--- config.mk ---
export PLATFORM = ihp-sg13g2
export DESIGN_NAME = mt_tc_bank_flat
export DESIGN_NICKNAME = d
export VERILOG_FILES = /design/src/rtl/mt_tc_bank_if.sv /design/src/rtl/mt_tc_bank.sv /design/src/flat_wrapper.sv
export SDC_FILE = /design/constraint.sdc
export NUM_CORES = 1
export LEC_CHECK = 0
export CORE_AREA = 22 22 85 88
export DETAILED_ROUTE_END_ITERATION = 10
export DIE_AREA = 0 0 107 110
export DONT_BUFFER_PORTS = 1
export HOLD_SLACK_MARGIN = 0.08
export PLACE_DENSITY_LB_ADDON = 0.3
export REMOVE_ABC_BUFFERS = 1
export SETUP_SLACK_MARGIN = 0.5
export SLEW_MARGIN = 15
export SYNTH_ARGS = -nofsm -noshare
export SYNTH_HDL_FRONTEND = slang
export SYNTH_SLANG_ARGS = --single-unit
--- constraint.sdc ---
create_clock -name clk -period 1.18 [get_ports clk]
set_input_delay 0.059 -clock clk [delete_from_list [all_inputs] [get_ports clk]]
set_output_delay 0.059 -clock clk [all_outputs]
set_load 0.01 [all_outputs]
--- src/rtl/mt_tc_bank_if.sv ---
// MT Tape Control register bus bundle.
// Master drives strobes/data/status, slave returns mtTC and flags.
interface mt_tc_bank_if #(
    parameter int NSLV = 8
);
    logic            mtINIT;
    logic [35:0]     mtDATAI;
    logic            mtWRTC;
    logic            mtPRESET;
    logic            mtBUSY;
    logic            mtSACCLR;
    logic [NSLV-1:0] mtACCL;
    logic [NSLV-1:0] mtFCS;
    logic [15:0]     mtTC;
    logic            mtSWBUSY;
    logic            mtRMR;

    modport master (
        output mtINIT, mtDATAI, mtWRTC, mtPRESET,
        output mtBUSY, mtSACCLR, mtACCL, mtFCS,
        input  mtTC, mtSWBUSY, mtRMR
    );

    modport slave (
        input  mtINIT, mtDATAI, mtWRTC, mtPRESET,
        input  mtBUSY, mtSACCLR, mtACCL, mtFCS,
        output mtTC, mtSWBUSY, mtRMR
    );
endinterface

--- src/rtl/mt_tc_bank.sv ---
// MT Tape Control register with slave-select settle tracking.
// Define MTTC_CTX_EN for per-slave DEN/FMT/EVPAR shadows.
module mt_tc_bank #(
    parameter int NSLV       = 8,
    parameter int SETTLE     = 16,
    parameter int DEN_PRESET = 2
) (
    input logic         clk,
    input logic         rst_n,
    mt_tc_bank_if.slave bus
);

    localparam int CW = (SETTLE > 1) ? $clog2(SETTLE) : 1;
    localparam logic [CW-1:0] CNT_LOAD = CW'(SETTLE - 1);

    typedef enum logic {
        ST_IDLE,
        ST_SETTLE
    } state_t;

    state_t        state_q, state_d;
    logic [CW-1:0] cnt_q, cnt_d;

    logic [2:0] ss_q, ss_d;
    logic       evpar_q, evpar_d;
    logic [3:0] fmt_q, fmt_d;
    logic [2:0] den_q, den_d;
    logic       un11_q, un11_d;
    logic       eaodte_q, eaodte_d;
    logic       sac_q, sac_d;
    logic       rmr_q, rmr_d;

    logic       wr_acc;
    logic       ss_chg;
    logic [2:0] wr_ss;
    logic       accl;
    logic       fcs;

`ifdef MTTC_CTX_EN
    logic [7:0] shd_q [NSLV];
    logic [7:0] shd_d [NSLV];
    logic [7:0] rest;
    logic       unused_data;
    assign unused_data = ^{bus.mtDATAI[35:17], bus.mtDATAI[15:13]};
`else
    logic       unused_data;
    assign unused_data = ^{bus.mtDATAI[35:13]};
`endif

    // Field update: init, preset, accepted write (normal or select-only)
    always_comb begin
        ss_d     = ss_q;
        evpar_d  = evpar_q;
        fmt_d    = fmt_q;
        den_d    = den_q;
        un11_d   = un11_q;
        eaodte_d = eaodte_q;
        sac_d    = sac_q;
        rmr_d    = 1'b0;
        ss_chg   = 1'b0;
        wr_ss    = bus.mtDATAI[2:0];
        wr_acc   = bus.mtWRTC & ~bus.mtBUSY & ~bus.mtPRESET;
`ifdef MTTC_CTX_EN
        shd_d = shd_q;
        rest  = '0;
        for (int i = 0; i < NSLV; i++) begin
            if (wr_ss == 3'(i)) begin
                rest = shd_q[i];
            end
        end
`endif
        if (bus.mtINIT) begin
            ss_d     = '0;
            evpar_d  = 1'b0;
            fmt_d    = '0;
            den_d    = '0;
            un11_d   = 1'b0;
            eaodte_d = 1'b0;
            sac_d    = 1'b0;
`ifdef MTTC_CTX_EN
            for (int i = 0; i < NSLV; i++) begin
                shd_d[i] = '0;
            end
`endif
        end else begin
            rmr_d = bus.mtWRTC & bus.mtBUSY & ~bus.mtPRESET;
            if (bus.mtSACCLR) begin
                sac_d = 1'b0;
            end
            if (bus.mtPRESET) begin
                ss_chg  = (ss_q != 3'd0);
                ss_d    = '0;
                den_d   = 3'(DEN_PRESET);
                fmt_d   = '0;
                evpar_d = 1'b0;
`ifdef MTTC_CTX_EN
                shd_d[0] = {3'(DEN_PRESET), 5'd0};
`endif
            end else if (wr_acc) begin
                ss_chg = (wr_ss != ss_q);
                if (ss_chg) begin
                    sac_d = 1'b1;
                end
                ss_d = wr_ss;
`ifdef MTTC_CTX_EN
                if (bus.mtDATAI[16]) begin
                    {den_d, fmt_d, evpar_d} = rest;
                end else begin
                    {den_d, fmt_d, evpar_d} = bus.mtDATAI[10:3];
                    un11_d   = bus.mtDATAI[11];
                    eaodte_d = bus.mtDATAI[12];
                    for (int i = 0; i < NSLV; i++) begin
                        if (wr_ss == 3'(i)) begin
                            shd_d[i] = bus.mtDATAI[10:3];
                        end
                    end
                end
`else
                {den_d, fmt_d, evpar_d} = bus.mtDATAI[10:3];
                un11_d   = bus.mtDATAI[11];
                eaodte_d = bus.mtDATAI[12];
`endif
            end
        end
    end

    // Settle FSM: any slave change (re)starts the masking interval
    always_comb begin
        state_d = state_q;
        cnt_d   = cnt_q;
        if (bus.mtINIT) begin
            state_d = ST_IDLE;
            cnt_d   = '0;
        end else if (ss_chg) begin
            state_d = ST_SETTLE;
            cnt_d   = CNT_LOAD;
        end else if (state_q == ST_SETTLE) begin
            if (cnt_q == '0) begin
                state_d = ST_IDLE;
            end else begin
                cnt_d = cnt_q - 1'b1;
            end
        end
    end

    // Selected slave status, masked while settling or out of range
    always_comb begin
        accl = 1'b0;
        fcs  = 1'b0;
        for (int i = 0; i < NSLV; i++) begin
            if (ss_q == 3'(i)) begin
                accl = bus.mtACCL[i];
                fcs  = bus.mtFCS[i];
            end
        end
        if (state_q == ST_SETTLE) begin
            accl = 1'b0;
            fcs  = 1'b0;
        end
    end

    assign bus.mtTC = {accl, fcs, sac_q, eaodte_q, un11_q,
                       den_q, fmt_q, evpar_q, ss_q};
    assign bus.mtSWBUSY = (state_q == ST_SETTLE);
    assign bus.mtRMR    = rmr_q;

    // Register state with asynchronous reset
    always_ff @(posedge clk or negedge rst_n) begin
        if (!rst_n) begin
            state_q  <= ST_IDLE;
            cnt_q    <= '0;
            ss_q     <= '0;
            evpar_q  <= 1'b0;
            fmt_q    <= '0;
            den_q    <= '0;
            un11_q   <= 1'b0;
            eaodte_q <= 1'b0;
            sac_q    <= 1'b0;
            rmr_q    <= 1'b0;
        end else begin
            state_q  <= state_d;
            cnt_q    <= cnt_d;
            ss_q     <= ss_d;
            evpar_q  <= evpar_d;
            fmt_q    <= fmt_d;
            den_q    <= den_d;
            un11_q   <= un11_d;
            eaodte_q <= eaodte_d;
            sac_q    <= sac_d;
            rmr_q    <= rmr_d;
        end
    end

`ifdef MTTC_CTX_EN
    // Per-slave context shadows
    always_ff @(posedge clk or negedge rst_n) begin
        if (!rst_n) begin
            for (int i = 0; i < NSLV; i++) begin
                shd_q[i] <= '0;
            end
        end else begin
            for (int i = 0; i < NSLV; i++) begin
                shd_q[i] <= shd_d[i];
            end
        end
    end
`endif

endmodule
--- src/flat_wrapper.sv ---
// flat-port wrapper written by rule: the top's interface ports become plain ports
module mt_tc_bank_flat 
#(
    parameter int NSLV       = 8,
    parameter int SETTLE     = 16,
    parameter int DEN_PRESET = 2
)
  (clk, rst_n, bus_mtINIT, bus_mtDATAI, bus_mtWRTC, bus_mtPRESET, bus_mtBUSY, bus_mtSACCLR, bus_mtACCL, bus_mtFCS, bus_mtTC, bus_mtSWBUSY, bus_mtRMR);
  mt_tc_bank_if #(.NSLV(NSLV)) bus_i ();
  input logic clk;
  input logic rst_n;
  input wire logic [$bits(bus_i.mtINIT)-1:0] bus_mtINIT;
  input wire logic [$bits(bus_i.mtDATAI)-1:0] bus_mtDATAI;
  input wire logic [$bits(bus_i.mtWRTC)-1:0] bus_mtWRTC;
  input wire logic [$bits(bus_i.mtPRESET)-1:0] bus_mtPRESET;
  input wire logic [$bits(bus_i.mtBUSY)-1:0] bus_mtBUSY;
  input wire logic [$bits(bus_i.mtSACCLR)-1:0] bus_mtSACCLR;
  input wire logic [$bits(bus_i.mtACCL)-1:0] bus_mtACCL;
  input wire logic [$bits(bus_i.mtFCS)-1:0] bus_mtFCS;
  output wire logic [$bits(bus_i.mtTC)-1:0] bus_mtTC;
  output wire logic [$bits(bus_i.mtSWBUSY)-1:0] bus_mtSWBUSY;
  output wire logic [$bits(bus_i.mtRMR)-1:0] bus_mtRMR;
  assign bus_i.mtINIT = bus_mtINIT;
  assign bus_i.mtDATAI = bus_mtDATAI;
  assign bus_i.mtWRTC = bus_mtWRTC;
  assign bus_i.mtPRESET = bus_mtPRESET;
  assign bus_i.mtBUSY = bus_mtBUSY;
  assign bus_i.mtSACCLR = bus_mtSACCLR;
  assign bus_i.mtACCL = bus_mtACCL;
  assign bus_i.mtFCS = bus_mtFCS;
  assign bus_mtTC = bus_i.mtTC;
  assign bus_mtSWBUSY = bus_i.mtSWBUSY;
  assign bus_mtRMR = bus_i.mtRMR;
  mt_tc_bank #(.NSLV(NSLV), .SETTLE(SETTLE), .DEN_PRESET(DEN_PRESET)) u_core (.clk(clk), .rst_n(rst_n), .bus(bus_i));
endmodule
--- ihp-sg13g2_excerpts/config.mk ---
# From ihp-sg13g2/config.mk (excerpt)
# A value set with ?= is a default, which the design's own settings replace.
export DONT_USE_CELLS += \
sg13g2_lgcp_1 \
sg13g2_sighold \
sg13g2_slgcp_1 \
sg13g2_dfrbp_2
export CORE_MARGIN ?= 17.5
export PLACE_DENSITY ?= 0.65
export MIN_ROUTING_LAYER    ?= Metal2
export MAX_ROUTING_LAYER    ?= Metal5
--- ihp-sg13g2_excerpts/tech.lef ---
# From ihp-sg13g2/lef/sg13g2_tech.lef (excerpt)
LAYER Metal1
  TYPE ROUTING ;
  DIRECTION HORIZONTAL ;
  PITCH 0.42 ;
  WIDTH 0.16 ;
END Metal1
LAYER Metal2
  TYPE ROUTING ;
  DIRECTION VERTICAL ;
  PITCH 0.48 ;
  WIDTH 0.20 ;
END Metal2
LAYER Metal3
  TYPE ROUTING ;
  DIRECTION HORIZONTAL ;
  PITCH 0.42 ;
  WIDTH 0.20 ;
END Metal3
LAYER Metal4
  TYPE ROUTING ;
  DIRECTION VERTICAL ;
  PITCH 0.48 ;
  WIDTH 0.20 ;
END Metal4
LAYER Metal5
  TYPE ROUTING ;
  DIRECTION HORIZONTAL ;
  PITCH 0.42 ;
  WIDTH 0.20 ;
END Metal5
# From ihp-sg13g2/lef/sg13g2_stdcell.lef (excerpt)
SITE CoreSite
  CLASS CORE ;
  SIZE 0.48 BY 3.78 ;
END CoreSite
--- ihp-sg13g2_excerpts/setRC.tcl ---
# From ihp-sg13g2/setRC.tcl (excerpt)
# Resistance in kohm and capacitance in pF, per um of wire. Final timing uses extracted values instead.
set_layer_rc -layer Metal2 -resistance 2.53519E-03 -capacitance 1.69121E-04
set_layer_rc -layer Metal3 -resistance 1.54329E-03 -capacitance 1.82832E-04
set_layer_rc -layer Metal4 -resistance 6.31424E-04 -capacitance 1.66454E-04
set_layer_rc -layer Metal5 -resistance 6.84051E-04 -capacitance 8.57431E-05
set_wire_rc -signal -resistance 2.07259E-03 -capacitance 1.73072E-04
set_wire_rc -clock -resistance 2.48603E-03 -capacitance 1.44812E-04
--- ihp-sg13g2_excerpts/cells.lib ---
/* Parts of the Liberty data used for synthesis and timing (excerpt, values as in the source).
   Cells: for some kinds of gate, the type with the most total area after synthesis of the first
   run. It also covers part of the worst setup path after layout of the first run. Delay tables are
   given for some arcs of that path, cut to the rows and columns near its slews and loads. Of an
   arc's conditions, only those that set its delay on the path are kept. Further tables are
   examples, with their first few index points only. Everything else is left out. */
/* ihp-sg13g2/lib/sg13g2_stdcell_typ_1p20V_25C.lib */
library (sg13g2_stdcell_typ_1p20V_25C) {
  delay_model : table_lookup;
  capacitive_load_unit (1,pf);
  leakage_power_unit : "1pW";
  time_unit : "1ns";
  voltage_unit : "1V";
  input_threshold_pct_fall : 50;
  input_threshold_pct_rise : 50;
  nom_temperature : 25;
  nom_voltage : 1.2;
  output_threshold_pct_fall : 50;
  output_threshold_pct_rise : 50;
  slew_lower_threshold_pct_fall : 20;
  slew_lower_threshold_pct_rise : 20;
  slew_upper_threshold_pct_fall : 80;
  slew_upper_threshold_pct_rise : 80;
  operating_conditions (sg13g2_stdcell_typ_1p20V_25C) {
    process : 1;
    temperature : 25;
    voltage : 1.2;
  }
  power_lut_template (POWER_7x7ds1) {
    variable_1 : input_transition_time;
    variable_2 : total_output_net_capacitance;
  }
  lu_table_template (TIMING_DELAY_7x7ds1) {
    variable_1 : input_net_transition;
    variable_2 : total_output_net_capacitance;
  }
  power_lut_template (passive_POWER_7x1ds1) {
    variable_1 : input_transition_time;
  }
  cell (sg13g2_a21oi_2) {
    area : 14.5152;
    pin (Y) {
      direction : "output";
      function : "!((A1*A2)+B1)";
      timing () {
        related_pin : "A2";
        timing_sense : negative_unate;
        timing_type : combinational;
        cell_fall (TIMING_DELAY_7x7ds1) {
          index_1 ("0.0186, 0.0966, 0.174");
          index_2 ("0.001, 0.0468");
          values ( \
            "0.0407251, 0.137925", \
            "0.0687005, 0.175312", \
            "0.0866366, 0.20758" \
          );
        }
      }
    }
    pin (A1) {
      direction : "input";
      capacitance : 0.00581304;
      rise_capacitance : 0.00575811;
      fall_capacitance : 0.00586796;
    }
    pin (A2) {
      direction : "input";
      capacitance : 0.00608028;
      rise_capacitance : 0.00617136;
      fall_capacitance : 0.0059892;
    }
    pin (B1) {
      direction : "input";
      capacitance : 0.00564011;
      rise_capacitance : 0.00578165;
      fall_capacitance : 0.00549856;
    }
  }
  cell (sg13g2_a22oi_1) {
    area : 10.8486;
    cell_leakage_power : 138.865;
    pin (Y) {
      direction : "output";
      function : "!((A1*A2)+(B1*B2))";
      internal_power () {
        related_pin : "B2";
        rise_power (POWER_7x7ds1) {
          index_1 ("0.0186, 0.0966, 0.174");
          index_2 ("0.001, 0.0234, 0.039");
          values ( \
            "0.00281697, 0.00308297, 0.00307013", \
            "0.0025287, 0.00283682, 0.00290259", \
            "0.00258575, 0.00281569, 0.0028064" \
          );
        }
      }
    }
    pin (A1) {
      direction : "input";
      capacitance : 0.00310361;
      rise_capacitance : 0.00308057;
      fall_capacitance : 0.00312665;
    }
    pin (A2) {
      direction : "input";
      capacitance : 0.00309569;
      rise_capacitance : 0.00314706;
      fall_capacitance : 0.00304433;
    }
    pin (B1) {
      direction : "input";
      capacitance : 0.00303787;
      rise_capacitance : 0.00317505;
      fall_capacitance : 0.0029007;
    }
    pin (B2) {
      direction : "input";
      capacitance : 0.00301539;
      rise_capacitance : 0.00307879;
      fall_capacitance : 0.002952;
    }
  }
  cell (sg13g2_buf_8) {
    area : 23.5872;
    pin (X) {
      direction : "output";
      function : "A";
      timing () {
        related_pin : "A";
        timing_sense : positive_unate;
        timing_type : combinational;
        cell_rise (TIMING_DELAY_7x7ds1) {
          index_1 ("0.0186, 0.0966");
          index_2 ("0.001, 0.1872");
          values ( \
            "0.0558704, 0.128711", \
            "0.0936785, 0.167695" \
          );
        }
      }
    }
    pin (A) {
      direction : "input";
      capacitance : 0.00856578;
      rise_capacitance : 0.00870885;
      fall_capacitance : 0.00842272;
    }
  }
  cell (sg13g2_dfrbpq_1) {
    area : 48.9888;
    cell_leakage_power : 510.516;
    pin (Q) {
      direction : "output";
      function : "IQ";
    }
    pin (CLK) {
      direction : "input";
      capacitance : 0.00276968;
      rise_capacitance : 0.00296935;
      fall_capacitance : 0.00253673;
      internal_power () {
        rise_power (passive_POWER_7x1ds1) {
          index_1 ("0.0186, 0.0966");
          values ( \
            "0.0110468, 0.0106605" \
          );
        }
      }
    }
    pin (D) {
      direction : "input";
      capacitance : 0.00141962;
      rise_capacitance : 0.00140953;
      fall_capacitance : 0.00142972;
    }
    pin (RESET_B) {
      direction : "input";
      capacitance : 0.00508666;
      rise_capacitance : 0.00509659;
      fall_capacitance : 0.00507838;
    }
    ff (IQ,IQN) {
      clear : "RESET_B'";
      clocked_on : "CLK";
      next_state : "D";
    }
  }
  cell (sg13g2_dfrbpq_2) {
    area : 50.8032;
    pin (Q) {
      direction : "output";
      function : "IQ";
      timing () {
        related_pin : "CLK";
        timing_sense : non_unate;
        timing_type : rising_edge;
        cell_rise (TIMING_DELAY_7x7ds1) {
          index_1 ("0.0186, 0.0966");
          index_2 ("0.001, 0.0468, 0.078");
          values ( \
            "0.167479, 0.239245, 0.282804", \
            "0.205028, 0.276785, 0.320311" \
          );
        }
      }
    }
    pin (CLK) {
      direction : "input";
      capacitance : 0.00277906;
      rise_capacitance : 0.00297907;
      fall_capacitance : 0.00254571;
    }
    pin (D) {
      direction : "input";
      capacitance : 0.00142328;
      rise_capacitance : 0.00141333;
      fall_capacitance : 0.00143324;
    }
    pin (RESET_B) {
      direction : "input";
      capacitance : 0.00513072;
      rise_capacitance : 0.00514108;
      fall_capacitance : 0.00512209;
    }
    ff (IQ,IQN) {
      clear : "RESET_B'";
      clocked_on : "CLK";
      next_state : "D";
    }
  }
  cell (sg13g2_inv_1) {
    area : 5.4432;
    cell_leakage_power : 63.0032;
    pin (Y) {
      direction : "output";
      function : "!(A)";
    }
    pin (A) {
      direction : "input";
      capacitance : 0.00286745;
      rise_capacitance : 0.0029192;
      fall_capacitance : 0.00281571;
    }
  }
  cell (sg13g2_mux2_1) {
    area : 18.144;
    pin (X) {
      direction : "output";
      function : "(!S*A0)+(S*A1)";
      timing () {
        related_pin : "S";
        timing_sense : negative_unate;
        timing_type : combinational;
        when : "(A0 * !A1)";
        cell_fall (TIMING_DELAY_7x7ds1) {
          index_1 ("0.0186, 0.0966");
          index_2 ("0.001, 0.0234");
          values ( \
            "0.138607, 0.204684", \
            "0.171992, 0.237997" \
          );
        }
      }
    }
    pin (A0) {
      direction : "input";
      capacitance : 0.00278055;
      rise_capacitance : 0.00282301;
      fall_capacitance : 0.00273808;
    }
    pin (A1) {
      direction : "input";
      capacitance : 0.00288461;
      rise_capacitance : 0.0029269;
      fall_capacitance : 0.00284232;
    }
    pin (S) {
      direction : "input";
      capacitance : 0.00505031;
      rise_capacitance : 0.00509659;
      fall_capacitance : 0.00500403;
    }
  }
}
Word level (Yosys, flattened, before mapping) --
Cells that the tools add are included.
Operators by class: add/sub/neg operators 1, bitwise gates (word level) 6, equality and inequality tests 10, muxes and demuxes 53, reductions and logical operators 8
Operators with widths (count):
- 2-to-1 mux 1 bit | 40
- 2-to-1 mux 4 bit | 7
- 2-to-1 mux 3 bit | 6
- == test 3 bit (second input constant) | 4
- nonzero test 3 bit | 3
- == test 3 x 2 -> 1 bit (second input constant) | 2
- bitwise AND 1 bit | 4
- logical NOT 4 bit | 1
- AND reduction 2 bit | 2
- subtractor 4 x 1 -> 4 bit (second input constant) | 1
- == test 3 x 1 -> 1 bit (second input constant) | 1
- logical NOT 3 bit | 1
- inequality test 3 x 2 -> 1 bit (second input constant) | 1
- inequality test 3 bit | 1
- inequality test 2 bit (second input constant) | 1
- inverter 1 bit | 2
- nonzero test 2 bit | 1
Storage, ports and cells: output and inout bits 18, logic and storage cells 88, register bits 20

Logic depth before layout (Yosys ltp) --
Gate-level depths: netlist of the first run.
depth after elaboration 10, mapped depth 6, mapped depth without buffers 4

Least setup slack after synthesis of the first run --
No wires, ideal clock.
path type register to output, from register u_core.ss_q[2], to output bus_mtTC[14], data arrival time 0.824 ns, stages on the path, launching flop included 6, path slack 0.297 ns, required time 1.121 ns, path through dfrbpq_1 > buf_4 > mux2_1 > a221oi_1 > a21oi_1 > buf_1
Between the ends: longest elaborated chain between the ends 10, elaborated cells between the ends (all ways) 17, those cells by class eq/ne: 7; mux: 9; reduce/logical: 1
RTL lines:
- start: declaration | RTL line mt_tc_bank.sv:24 | logic [2:0] ss_q, ss_d;
- start signal: assignment | RTL line mt_tc_bank.sv:183 | ss_q <= ss_d;
- logical NOT 3 bit | RTL line mt_tc_bank.sv:151 | if (ss_q == 3'(i)) begin
- 2-to-1 mux 1 bit (7 in series) | RTL line mt_tc_bank.sv:151
- 2-to-1 mux 1 bit * | RTL line mt_tc_bank.sv:151
- 2-to-1 mux 1 bit * | RTL line mt_tc_bank.sv:156 | if (state_q == ST_SETTLE) begin
- end: declaration | RTL line flat_wrapper.sv:20 | output wire logic [$bits(bus_i.mtTC)-1:0] bus_mtTC;
Every way passes the cells marked *; elsewhere a longest branch is shown, timed or not.

Worst setup path after layout of the first run --
Ends and elaborated chain as after synthesis.

The excerpt's cells in the synthesized netlist of the first run --
Cells by type:
- dfrbpq_1 | count 20, total area 979.8 um^2
- a22oi_1 | count 13, total area 141.0 um^2
- inv_1 | count 19, total area 103.4 um^2
- mux2_1 | count 2, total area 36.3 um^2
- other types (20) | count 63, total area 700.4 um^2
- total | count 117, total area 1960.9 um^2

Worst setup path after layout of the first run, arc by arc --
With extracted wires. A load is pins plus wire; the timer also models wire resistance, so a delay can differ from the table's value at that load.
Launch: path type register to output, clock arrival at the launching flip-flop 0.1921 ns
Arc by arc:
- dfrbpq_2 | timing arc CLK->Q, edge in and out rise->rise, input wire delay 0.0000 ns, slew at the input 0.0571 ns, output load 0.0424 pF, arc delay 0.2505 ns, output arrival 0.4427 ns
- buf_8 | timing arc A->X, edge in and out rise->rise, input wire delay 0.0003 ns, slew at the input 0.0959 ns, output load 0.0244 pF, arc delay 0.1026 ns, output arrival 0.5455 ns
- mux2_1 | timing arc S->X, edge in and out rise->fall, input wire delay 0.0002 ns, slew at the input 0.0286 ns, output load 0.0038 pF, arc delay 0.1510 ns, output arrival 0.6967 ns
- a221oi_1 | timing arc A1->Y, edge in and out fall->rise, input wire delay 0.0000 ns, slew at the input 0.0362 ns, output load 0.0082 pF, arc delay 0.1773 ns, output arrival 0.8741 ns
- a21oi_2 | timing arc A2->Y, edge in and out rise->fall, input wire delay 0.0001 ns, slew at the input 0.1660 ns, output load 0.0143 pF, arc delay 0.1193 ns, output arrival 0.9934 ns
At the end point: data arrival time 0.9936 ns, required time 1.1210 ns, path slack 0.1274 ns

==> metrics.txt, run 1 <==
outcome=completed; WP data arrival=0.99 ns; HPWL Detailed=3.27 mm; Setup TNS Final=0 ns; initial core utilization=0.485; remaining antenna violation count after routing=0; flop2flop setup slack=0.22 ns; Hold Path Class=input port to flip-flop; final wirelength=4.65 mm; yosys warns=1; max-fanout violation count=0; initial antenna violation count=0; Area contributors post-synth=dfrbpq_1 (50%), a22oi_1 (7.2%), a21oi_1 (6.0%); Worst Setup Start Kind=flip-flop; H-tree Lvls=2; Max Slew Vio Count=0; endpoints failing setup=0; GR peak layer=Metal2; Distinct cells, synth=24; WL per Instance=32.0 um; Post-Syn Area per Cell=16.8 um2; grt Metal2 use=0.147; I/O Buffers=0; deepest clock path buffer count=2; skew final=0.0101 ns; Crit Path Class=flip-flop to output port; routed vias/inst=6.25; most common cell after layout, fill and taps aside=inv_1; Worst-Margin Slew=0.199 ns; grt Metal4 use=0; fin worst setup slack=0.127 ns; largest net degree at the start of global routing=21; DR DRC count=0; Gate Count Post-Synth=117; CP Max Fanout=5; maximum VDD drop=3.97 mV; area of the multi-input gates=762 um2; LEAKAGE=121 nW; Setup crit start=u_core.ss_q[2]; Placement Setup Slack=0.158 ns; # IOs=77; fmax=0.950 GHz; fin crit share=0.892; Tap Count=0; Die Span X=107 um; Power, Total=1.34 mW; Slew Limit Headroom=0.921; PD cells=559 nW/um2; Seq/Total Area, Yosys=0.500; first-pass GRT wire length=6.81 mm; Synth-to-Final Area Change=22.6%; final net count=206; DR pass1 iterations=4; Hold Crit Start=bus_mtWRTC; area share of the largest cell type after synthesis=0.500; CTS Buf Count=5; CORE AREA=4040 um2; Final Wtd Congestion=0.568; FILL cells=201; Clock Latency Late Sink=0.20 ns; clk slew on worst S/H paths=0.07 ns; DR vias=906; CP endpoint kind=output port; Iter 0 DRT Violations=68; global route total overflow=0; MaxCap Viol Count=0; Sink Count=20; Post-Syn Area=1960 um2; Row Count=17; vias in the first global route=896; Sequential Area=983 um2; n_diodes=0; RSZ-0062 raised after global routing=true; most frequent cells in the layout=inv_1 (19), dfrbpq_1 (18), dlygate4sd3_1 (16); Clock Tree Root=buf_2; fin crit period=1.05 ns; gr usage total=0.0559; share of layout cells above drive strength 1=0.172; die height=110 um; CTS tree=done; worst r2r src=u_core.ss_q[0]; Data required, critical path=1.12 ns; Synth area leader=dfrbpq_1; global-route Metal3 utilization=0.0831; Final Hold Viols=0; Hold WS=0.107 ns; Die ar.=11,800 um2; flops & latches, synth=20
==> flip-flops by register name (all words and copies together), names as in the netlist <==
| name | flops |
|---|---|
| u_core.evpar_q | 1 |
| u_core.sac_q | 1 |
| u_core.ss_q | 3 |
| u_core.bus.mtSWBUSY | 1 |
| u_core.cnt_q | 4 |
| u_core.bus.mtRMR | 1 |
| u_core.den_q | 3 |
| u_core.fmt_q | 4 |
| u_core.eaodte_q | 1 |
| u_core.un11_q | 1 |
==> critical path: stages (launching register included) <==
cell and delay [ns]:
dfrbpq_2 0.25, buf_8 0.10, mux2_1 0.15, a221oi_1 0.18, a21oi_2 0.12
==> layout make-up <==
| class | count | share of cell area |
|---|---|---|
| inverters | 19 | 0.0430 |
| repair buffers | 34 | 0.212 |
| multi-input cells | 67 | 0.317 |
| clock buffers | 5 | 0.0189 |
| flip-flops and latches | 20 | 0.409 |
==> worst paths after layout <==
path                       cells after the start               to
hold / removal                                 3  u_core.eaodte_q
setup / recovery                               4     bus_mtTC[14]
setup reg to reg                               4  u_core.cnt_q[1]
min in group asynchronous                      1  u_core.fmt_q[2]
max in group asynchronous                      3  u_core.den_q[0]
hold reg to reg                                2  u_core.cnt_q[3]
==> cells in the mapped netlist <==
| master | number |
|---|---|
| nand3_1 | 4 |
| a21oi_1 | 13 |
| or2_1 | 1 |
| buf_16 | 1 |
| nor2_2 | 1 |
| nor2_1 | 4 |
| inv_1 | 19 |
| buf_1 | 8 |
| mux2_1 | 2 |
| mux4_1 | 2 |
| nand3b_1 | 1 |
| or3_2 | 1 |
| nor3_2 | 1 |
| nand2b_2 | 1 |
| nor3_1 | 3 |
| a221oi_1 | 2 |
| buf_4 | 2 |
| dfrbpq_1 | 20 |
| a22oi_1 | 13 |
| nand2b_1 | 5 |
| nand2_1 | 4 |
| nor4_1 | 1 |
| o21ai_1 | 5 |
| xnor2_1 | 3 |
==> layer usage <==
metal	vias to the layer above	wire length, um	part of all wire
Metal1	472	-	-
Metal2	414	2560	0.55
Metal3	20	1980	0.43
Metal4	0	110	0.024
Metal5	-	0	0
==> power by group <==
| part | switching, mW | internal [mW] |
|---|---|---|
| clock network | 0.142 | 0.0843 |
| logic | 0.0647 | 0.0850 |
| registers | 0.0209 | 0.946 |
| total | 0.228 | 1.12 |
==> stage by stage <==
step,instances,cell area [um2],utilization
floorplan,106,1830,-
global route,145,2400,0.595
global placement,112,1870,0.464
CTS,137,2280,0.563
finish,145,2400,0.595
detailed placement,112,1870,0.464
==> kinds of logic after synthesis <==
kind of cell | count (synthesis) | synth area share
flops | 20 | 0.500
mux | 4 | 0.0574
buf+inv | 30 | 0.120
xor+xnor | 3 | 0.0222
simple gates | 27 | 0.130
compound gates | 33 | 0.170
==> repair_timing <==
| item | CTS | global route |
|---|---|---|
| endpoints found under the hold margin | 40 | 0 |
| resized for setup | 9 | 19 |
| setup endpoints to repair | 8 | 35 |
| setup buffers | 2 | 4 |
| hold buffers | 18 | 0 |
| pin swaps | 3 | 6 |
No activity file was read; power rests on OpenSTA's default activity.
==> run 2, diff against run 1 <==
--- a/config.mk
+++ b/config.mk
@@ -11,7 +11,6 @@
 export DONT_BUFFER_PORTS = 1
 export HOLD_SLACK_MARGIN = 0.08
 export PLACE_DENSITY_LB_ADDON = 0.3
-export REMOVE_ABC_BUFFERS = 1
 export SETUP_SLACK_MARGIN = 0.5
 export SLEW_MARGIN = 15
 export SYNTH_ARGS = -nofsm -noshare
==> run 2 against run 1 <==
  * Final cell count increased by 2.1%
  * Clock skew is 0.00079 ns higher
  * Critical path depth increased by 1
  * Critical path type unchanged
  * Critical endpoint is now bus_mtTC[15]
  * Largest power group unchanged
  * Highest routed layer unchanged
==> metrics.txt, run 2 (synthesis results as in run 1) <==
outcome=completed (unchanged); die height=110 um (unchanged); most common cell after layout, fill and taps aside=inv_1 (unchanged); RSZ-0062 raised after global routing=true (unchanged); # IOs=77 (unchanged); first-pass GRT wire length=6.97 mm (was 6.81 mm); fin crit share=0.852 (was 0.892); WP data arrival=0.95 ns (was 0.99 ns); Hold Crit Start=bus_mtWRTC (unchanged); clk slew on worst S/H paths=0.07 ns (about the same); gr usage total=0.0574 (was 0.0559); Synth-to-Final Area Change=24.9% (was 22.6%); deepest clock path buffer count=2 (unchanged); Sink Count=20 (unchanged); routed vias/inst=6.36 (was 6.25); Iter 0 DRT Violations=66 (was 68); biggest regs=u_core.cnt_q (4), u_core.fmt_q (4) (unchanged); DR pass1 iterations=4 (unchanged); Setup crit start=u_core.ss_q[0] (was u_core.ss_q[2]); DP Area=1880 um2 (was 1870 um2); remaining antenna violation count after routing=0 (unchanged); MaxCap Viol Count=0 (unchanged); global route total overflow=0 (unchanged); Synthesized Nets=176; max-fanout violation count=0 (unchanged); Data required, critical path=1.12 ns (about the same); final net count=206 (unchanged); initial antenna violation count=0 (unchanged); CTS tree=done (unchanged); CP Max Fanout=7 (was 5); Clock Latency Late Sink=0.19 ns (was 0.20 ns); Tap Count=0 (unchanged); DR DRC count=0 (unchanged); Finished Core Util=0.606 (was 0.595); maximum VDD drop=3.79 mV (was 3.97 mV); CP endpoint kind=output port (unchanged); share of layout cells above drive strength 1=0.203 (was 0.172); fin crit period=1.00 ns (was 1.05 ns); Worst Setup Start Kind=flip-flop (unchanged); endpoints failing setup=0 (unchanged); Max Slew Vio Count=0 (unchanged); n_diodes=0 (unchanged); largest net degree at the start of global routing=21 (unchanged); CTS Buf Count=5 (unchanged); Die ar.=11,800 um2 (unchanged); Row Count=17 (unchanged); Worst-Margin Slew=0.178 ns (was 0.199 ns); LEAKAGE=117 nW (was 121 nW); Clock Tree Root=buf_2 (unchanged); most frequent cells in the layout=inv_1 (19), dlygate4sd3_1 (17), dfrbpq_1 (17) (was inv_1 (19), dfrbpq_1 (18), dlygate4sd3_1 (16)); Hold WS=0.107 ns (about the same); Final Wtd Congestion=0.536 (was 0.568); Slew Limit Headroom=0.929 (was 0.921); Hold Path Class=input port to flip-flop (unchanged); Worst R2R Path Depth=6 (was 4); fin area=2450 um2 (was 2400 um2); worst r2r src=u_core.ss_q[2] (was u_core.ss_q[0]); Hold Path Stages=3 (unchanged); Final Hold Viols=0 (unchanged); fmax=0.995 GHz (was 0.950 GHz); Die Span X=107 um (unchanged); Setup TNS Final=0 ns (unchanged); initial core utilization=0.485 (unchanged); FILL cells=212 (was 201); vias in the first global route=932 (was 896); I/O Buffers=0 (unchanged); final wirelength=4.84 mm (was 4.65 mm); WL per Instance=32.7 um (was 32.0 um); CORE AREA=4040 um2 (unchanged); skew final=0.0109 ns (was 0.0101 ns); DR vias=942 (was 906); H-tree Lvls=2 (unchanged); PD cells=565 nW/um2 (was 559 nW/um2); HPWL Detailed=3.36 mm (was 3.27 mm); Crit Path Class=flip-flop to output port (unchanged)
-- run 2: changes by cell type in the layout (fill, tap and decap cells not counted) --
cell and change:
dlygate4sd3_1 +1, a21oi_2 +4, dfrbpq_1 -1, dfrbpq_2 +1, buf_1 +2, buf_4 +1, buf_8 -1, a21oi_1 -4
-- run 2: worst paths after layout --
kind | end | slack, ns
min reg2reg | u_core.fmt_q[3] | 0.36
min | u_core.fmt_q[3] | 0.11
max | bus_mtTC[15] | 0.18
max reg2reg | u_core.cnt_q[3] | 0.29
min in group asynchronous | u_core.un11_q | 0.45
max in group asynchronous | u_core.cnt_q[3] | 0.51
-- run 2: final cells by class --
cell class,count,area (um2),area share
timing repair buffer,34,510,0.208
sequential,20,985,0.402
inverter,19,103,0.0422
multi-input combinational,67,784,0.320
clock buffer,8,67.1,0.0274
-- run 2: where the power goes --
| group | internal [mW] | total, mW | switching (mW) |
|---|---|---|---|
| Sequential | 0.945 | 0.966 | 0.0206 |
| Clock | 0.113 | 0.264 | 0.151 |
| Combinational | 0.0873 | 0.155 | 0.0681 |
| Total | 1.15 | 1.38 | 0.240 |
-- run 2: critical path: stages (launching register included) --
cell and delay, ns:
dfrbpq_2 0.24, buf_8 0.10, buf_4 0.08, mux4_1 0.21, nand2_1 0.05, a21oi_2 0.07
-- run 2: metrics by stage --
stage | power [mW] | instances | worst slack (ns)
floorplan | 1.05 | 117 | 0.346
global placement | 1.06 | 112 | 0.238
detailed placement | 1.06 | 112 | 0.182
CTS | 1.36 | 142 | 0.165
global route | 1.42 | 148 | 0.104
finish | 1.38 | 148 | 0.175
-- run 2: what timing repair did --
item / in CTS / in global routing
hold buffers: 19 / 0
endpoints found under the setup margin: 8 / 38
setup buffers: 3 / 2
resized for setup: 10 / 20
pin swaps: 6 / 2
endpoints found under the hold margin: 40 / 0
gates cloned: 0 / 0
-- run 2: metal layers --
metal   GRT usage  vias to the layer above  routed length (um)
Metal4          0                        0                 117
Metal5          0                        -                   0
Metal3     0.0739                       21                1730
Metal2      0.166                      446                3000
Metal1          -                      475                   -
==> run 3, diff against run 2 <==
--- a/config.mk
+++ b/config.mk
@@ -5,9 +5,9 @@
 export SDC_FILE = /design/constraint.sdc
 export NUM_CORES = 1
 export LEC_CHECK = 0
-export CORE_AREA = 22 22 85 88
+export CORE_MARGIN = 22
+export CORE_UTILIZATION = 35
 export DETAILED_ROUTE_END_ITERATION = 10
-export DIE_AREA = 0 0 107 110
 export DONT_BUFFER_PORTS = 1
 export HOLD_SLACK_MARGIN = 0.08
 export PLACE_DENSITY_LB_ADDON = 0.3
==> run 3 against run 2 <==
  * Maximum frequency is 1.8% lower
  * Sequential cell count stayed put
  * First-iteration DRC count is 30% lower
  * Die area is 20% higher
  * Critical path depth is 1 lower
  * Design area is 1.1% higher
  * Final cell count is 1.4% higher
  * Largest cell class unchanged
  * Register-to-register slack worse by 0.03 ns
  * The run now ends with max-fanout violations unresolved
  * Largest power group unchanged
  * Clock-buffer cell count is 1 lower
  * Core utilization is 14 points lower
==> metrics.txt, run 3 (synthesis results as in run 1) <==
Final Wtd Congestion=0.586 (was 0.536); die height=119 um (was 110 um); I/O Buffers=0 (unchanged); n_diodes=0 (unchanged); Reg power frac=0.673 (was 0.697); Clock Tree Root=buf_4 (was buf_2); internal power=1.21 mW (was 1.15 mW); Setup TNS Final=0 ns (unchanged); slowest CP cell=dfrbpq_2 (unchanged); Synthesized Nets=176 (unchanged); PD cells=584 nW/um2 (was 565 nW/um2); clk slew on worst S/H paths=0.04 ns (was 0.07 ns); failing checks=max-fanout violations; Top delay family on crit path=compound AO/OA/AOI/OAI gates (was flip-flops); Power, Total=1.45 mW (was 1.38 mW); fmax=0.978 GHz (was 0.995 GHz); Die ar.=14,100 um2 (was 11,800 um2); gr usage total=0.0458 (was 0.0574); Comb pwr share=0.105 (was 0.112); endpoints failing setup=0 (unchanged); Psw=234 uW (was 240 uW); CORE AREA=5340 um2 (was 4040 um2); DR vias=890 (was 942); most common cell after layout, fill and taps aside=inv_1 (unchanged); Crit Path Class=flip-flop to output port (unchanged); biggest regs=u_core.cnt_q (4), u_core.fmt_q (4) (unchanged); fin crit share=0.867 (was 0.852); DR DRC count=0 (unchanged); vias in the first global route=857 (was 932); deepest clock path buffer count=2 (unchanged); final net count=209 (was 206); Die Span X=119 um (was 107 um); Clock Latency Late Sink=0.19 ns (about the same); worst-path cell chain=buf_8, mux2_1, a221oi_1, a21oi_2 (was buf_8, buf_4, mux4_1, nand2_1, a21oi_2); Synth-to-Final Area Change=26.3% (was 24.9%); global route total overflow=0 (unchanged); Iter 0 DRT Violations=46 (was 66); MaxCap Viol Count=0 (unchanged); initial antenna violation count=0 (unchanged); largest net degree at the start of global routing=21 (unchanged); worst path bufs/invs=1 (was 2); H-tree Lvls=2 (unchanged); CTS tree=done (unchanged); # IOs=77 (unchanged); Slew Limit Headroom=0.908 (was 0.929); GR peak layer=Metal2 (unchanged); Placement Setup Slack=0.189 ns (was 0.182 ns); Hold Path Class=input port to flip-flop (unchanged); CTS Buf Count=5 (unchanged); Crit path largest cell delay=0.23 ns (was 0.24 ns); Max Slew Vio Count=0 (unchanged); HPWL Detailed=3.37 mm (was 3.36 mm); Sink Count=20 (unchanged); final wirelength=4.61 mm (was 4.84 mm); WP data arrival=0.96 ns (was 0.95 ns); Worst-Margin Slew=0.231 ns (was 0.178 ns); fin crit period=1.02 ns (was 1.00 ns); remaining antenna violation count after routing=0 (unchanged); LEAKAGE=193 nW (was 117 nW); Tap Count=0 (unchanged); fin worst setup slack=0.157 ns (was 0.175 ns); Worst Setup Start Kind=flip-flop (unchanged); Row Count=19 (was 17); outcome=complete, but fails checks (was completed); routed vias/inst=5.93 (was 6.36); WL per Instance=30.7 um (was 32.7 um); max-fanout violation count=1 (was 0); grt Metal2 use=0.116 (was 0.166); CP Max Fanout=5 (was 7); Sw Share=0.162 (was 0.173); most frequent cells in the layout=inv_1 (19), dlygate4sd3_1 (17), dfrbpq_1 (17) (unchanged); Clk network pwr share=0.223 (was 0.190); first-pass GRT wire length=6.72 mm (was 6.97 mm); global-route Metal3 utilization=0.0729 (was 0.0739); share of layout cells above drive strength 1=0.207 (was 0.203); Final Hold Viols=0 (unchanged); maximum VDD drop=8.16 mV (was 3.79 mV); Data required, critical path=1.12 ns (about the same); skew final=0.00430 ns (was 0.0109 ns); CP endpoint kind=output port (unchanged); grt Metal4 use=0 (unchanged); RSZ-0062 raised after global routing=true (unchanged); DR pass1 iterations=4 (unchanged); initial core utilization=0.367 (was 0.485)
==> run 3: cell count changes in the layout (fill, tap and decap cells not counted), sizes merged <==
cell and change:
buf +3, dlygate4sd1 -1
==> run 3: path summary, 6_finish.rpt <==
path | start | endpoint | slack, ns | cells after the start
worst min register to register | u_core.den_q[2] | u_core.den_q[2] | 0.35 | 2
worst max register to register | u_core.ss_q[0] | u_core.cnt_q[2] | 0.26 | 5
worst min-delay path | bus_mtWRTC | u_core.un11_q | 0.11 | 4
worst max-delay path | u_core.ss_q[2] | bus_mtTC[14] | 0.16 | 4
min in group asynchronous | rst_n | u_core.fmt_q[3] | 0.41 | 1
max in group asynchronous | rst_n | u_core.evpar_q | 0.52 | 3
==> run 3: what timing repair did <==
| item | in CTS | in global routing |
|---|---|---|
| hold buffers | 13 | 5 |
| endpoints found under the setup margin | 8 | 32 |
| setup buffers | 7 | 3 |
| endpoints found under the hold margin | 40 | 9 |
| pin swaps | 6 | 6 |
| resized for setup | 17 | 11 |
==> run 3: power by group through the flow <==
| stage | clock [mW] | sequential, mW | combinational, mW |
|---|---|---|---|
| finish | 0.322 | 0.973 | 0.151 |
| global route | 0.354 | 0.976 | 0.165 |
| CTS | 0.330 | 0.974 | 0.127 |
| detailed placement | 0 | 0.983 | 0.0785 |
| global placement | 0 | 0.983 | 0.0754 |
| floorplan | 0 | 0.975 | 0.0780 |
==> run 3: through the flow <==
| step | area, um2 | hold slack [ns] | instances | util |
|---|---|---|---|---|
| after floorplan | 1980 | 0.156 | 117 | - |
| after global placement | 1880 | 0.117 | 112 | 0.351 |
| after detailed placement | 1880 | 0.120 | 112 | 0.351 |
| after CTS | 2310 | -0.0802 | 139 | 0.432 |
| after global routing | 2480 | 0.119 | 150 | 0.463 |
| final | 2480 | 0.110 | 150 | 0.463 |
==> run 3: worst min-delay path, stage by stage <==
cell and delay, ns:
nand2b_2 0.05, nor2_2 0.06, nand2_1 0.04, a21oi_1 0.05
==> run 3: layer usage <==
| metal | vias to the layer above | routed length (um) |
|---|---|---|
| Metal5 | - | 0 |
| Metal1 | 484 | - |
| Metal2 | 400 | 2550 |
| Metal4 | 0 | 34 |
| Metal3 | 6 | 2020 |
==> run 3: cell type report <==
type / count / area (um2)
Inverter: 19 / 103
Timing Repair Buffer: 37 / 513
Multi-Input combinational cell: 67 / 787
Fill cell: 328 / 2870
Clock buffer: 7 / 87.1
Sequential cell: 20 / 985
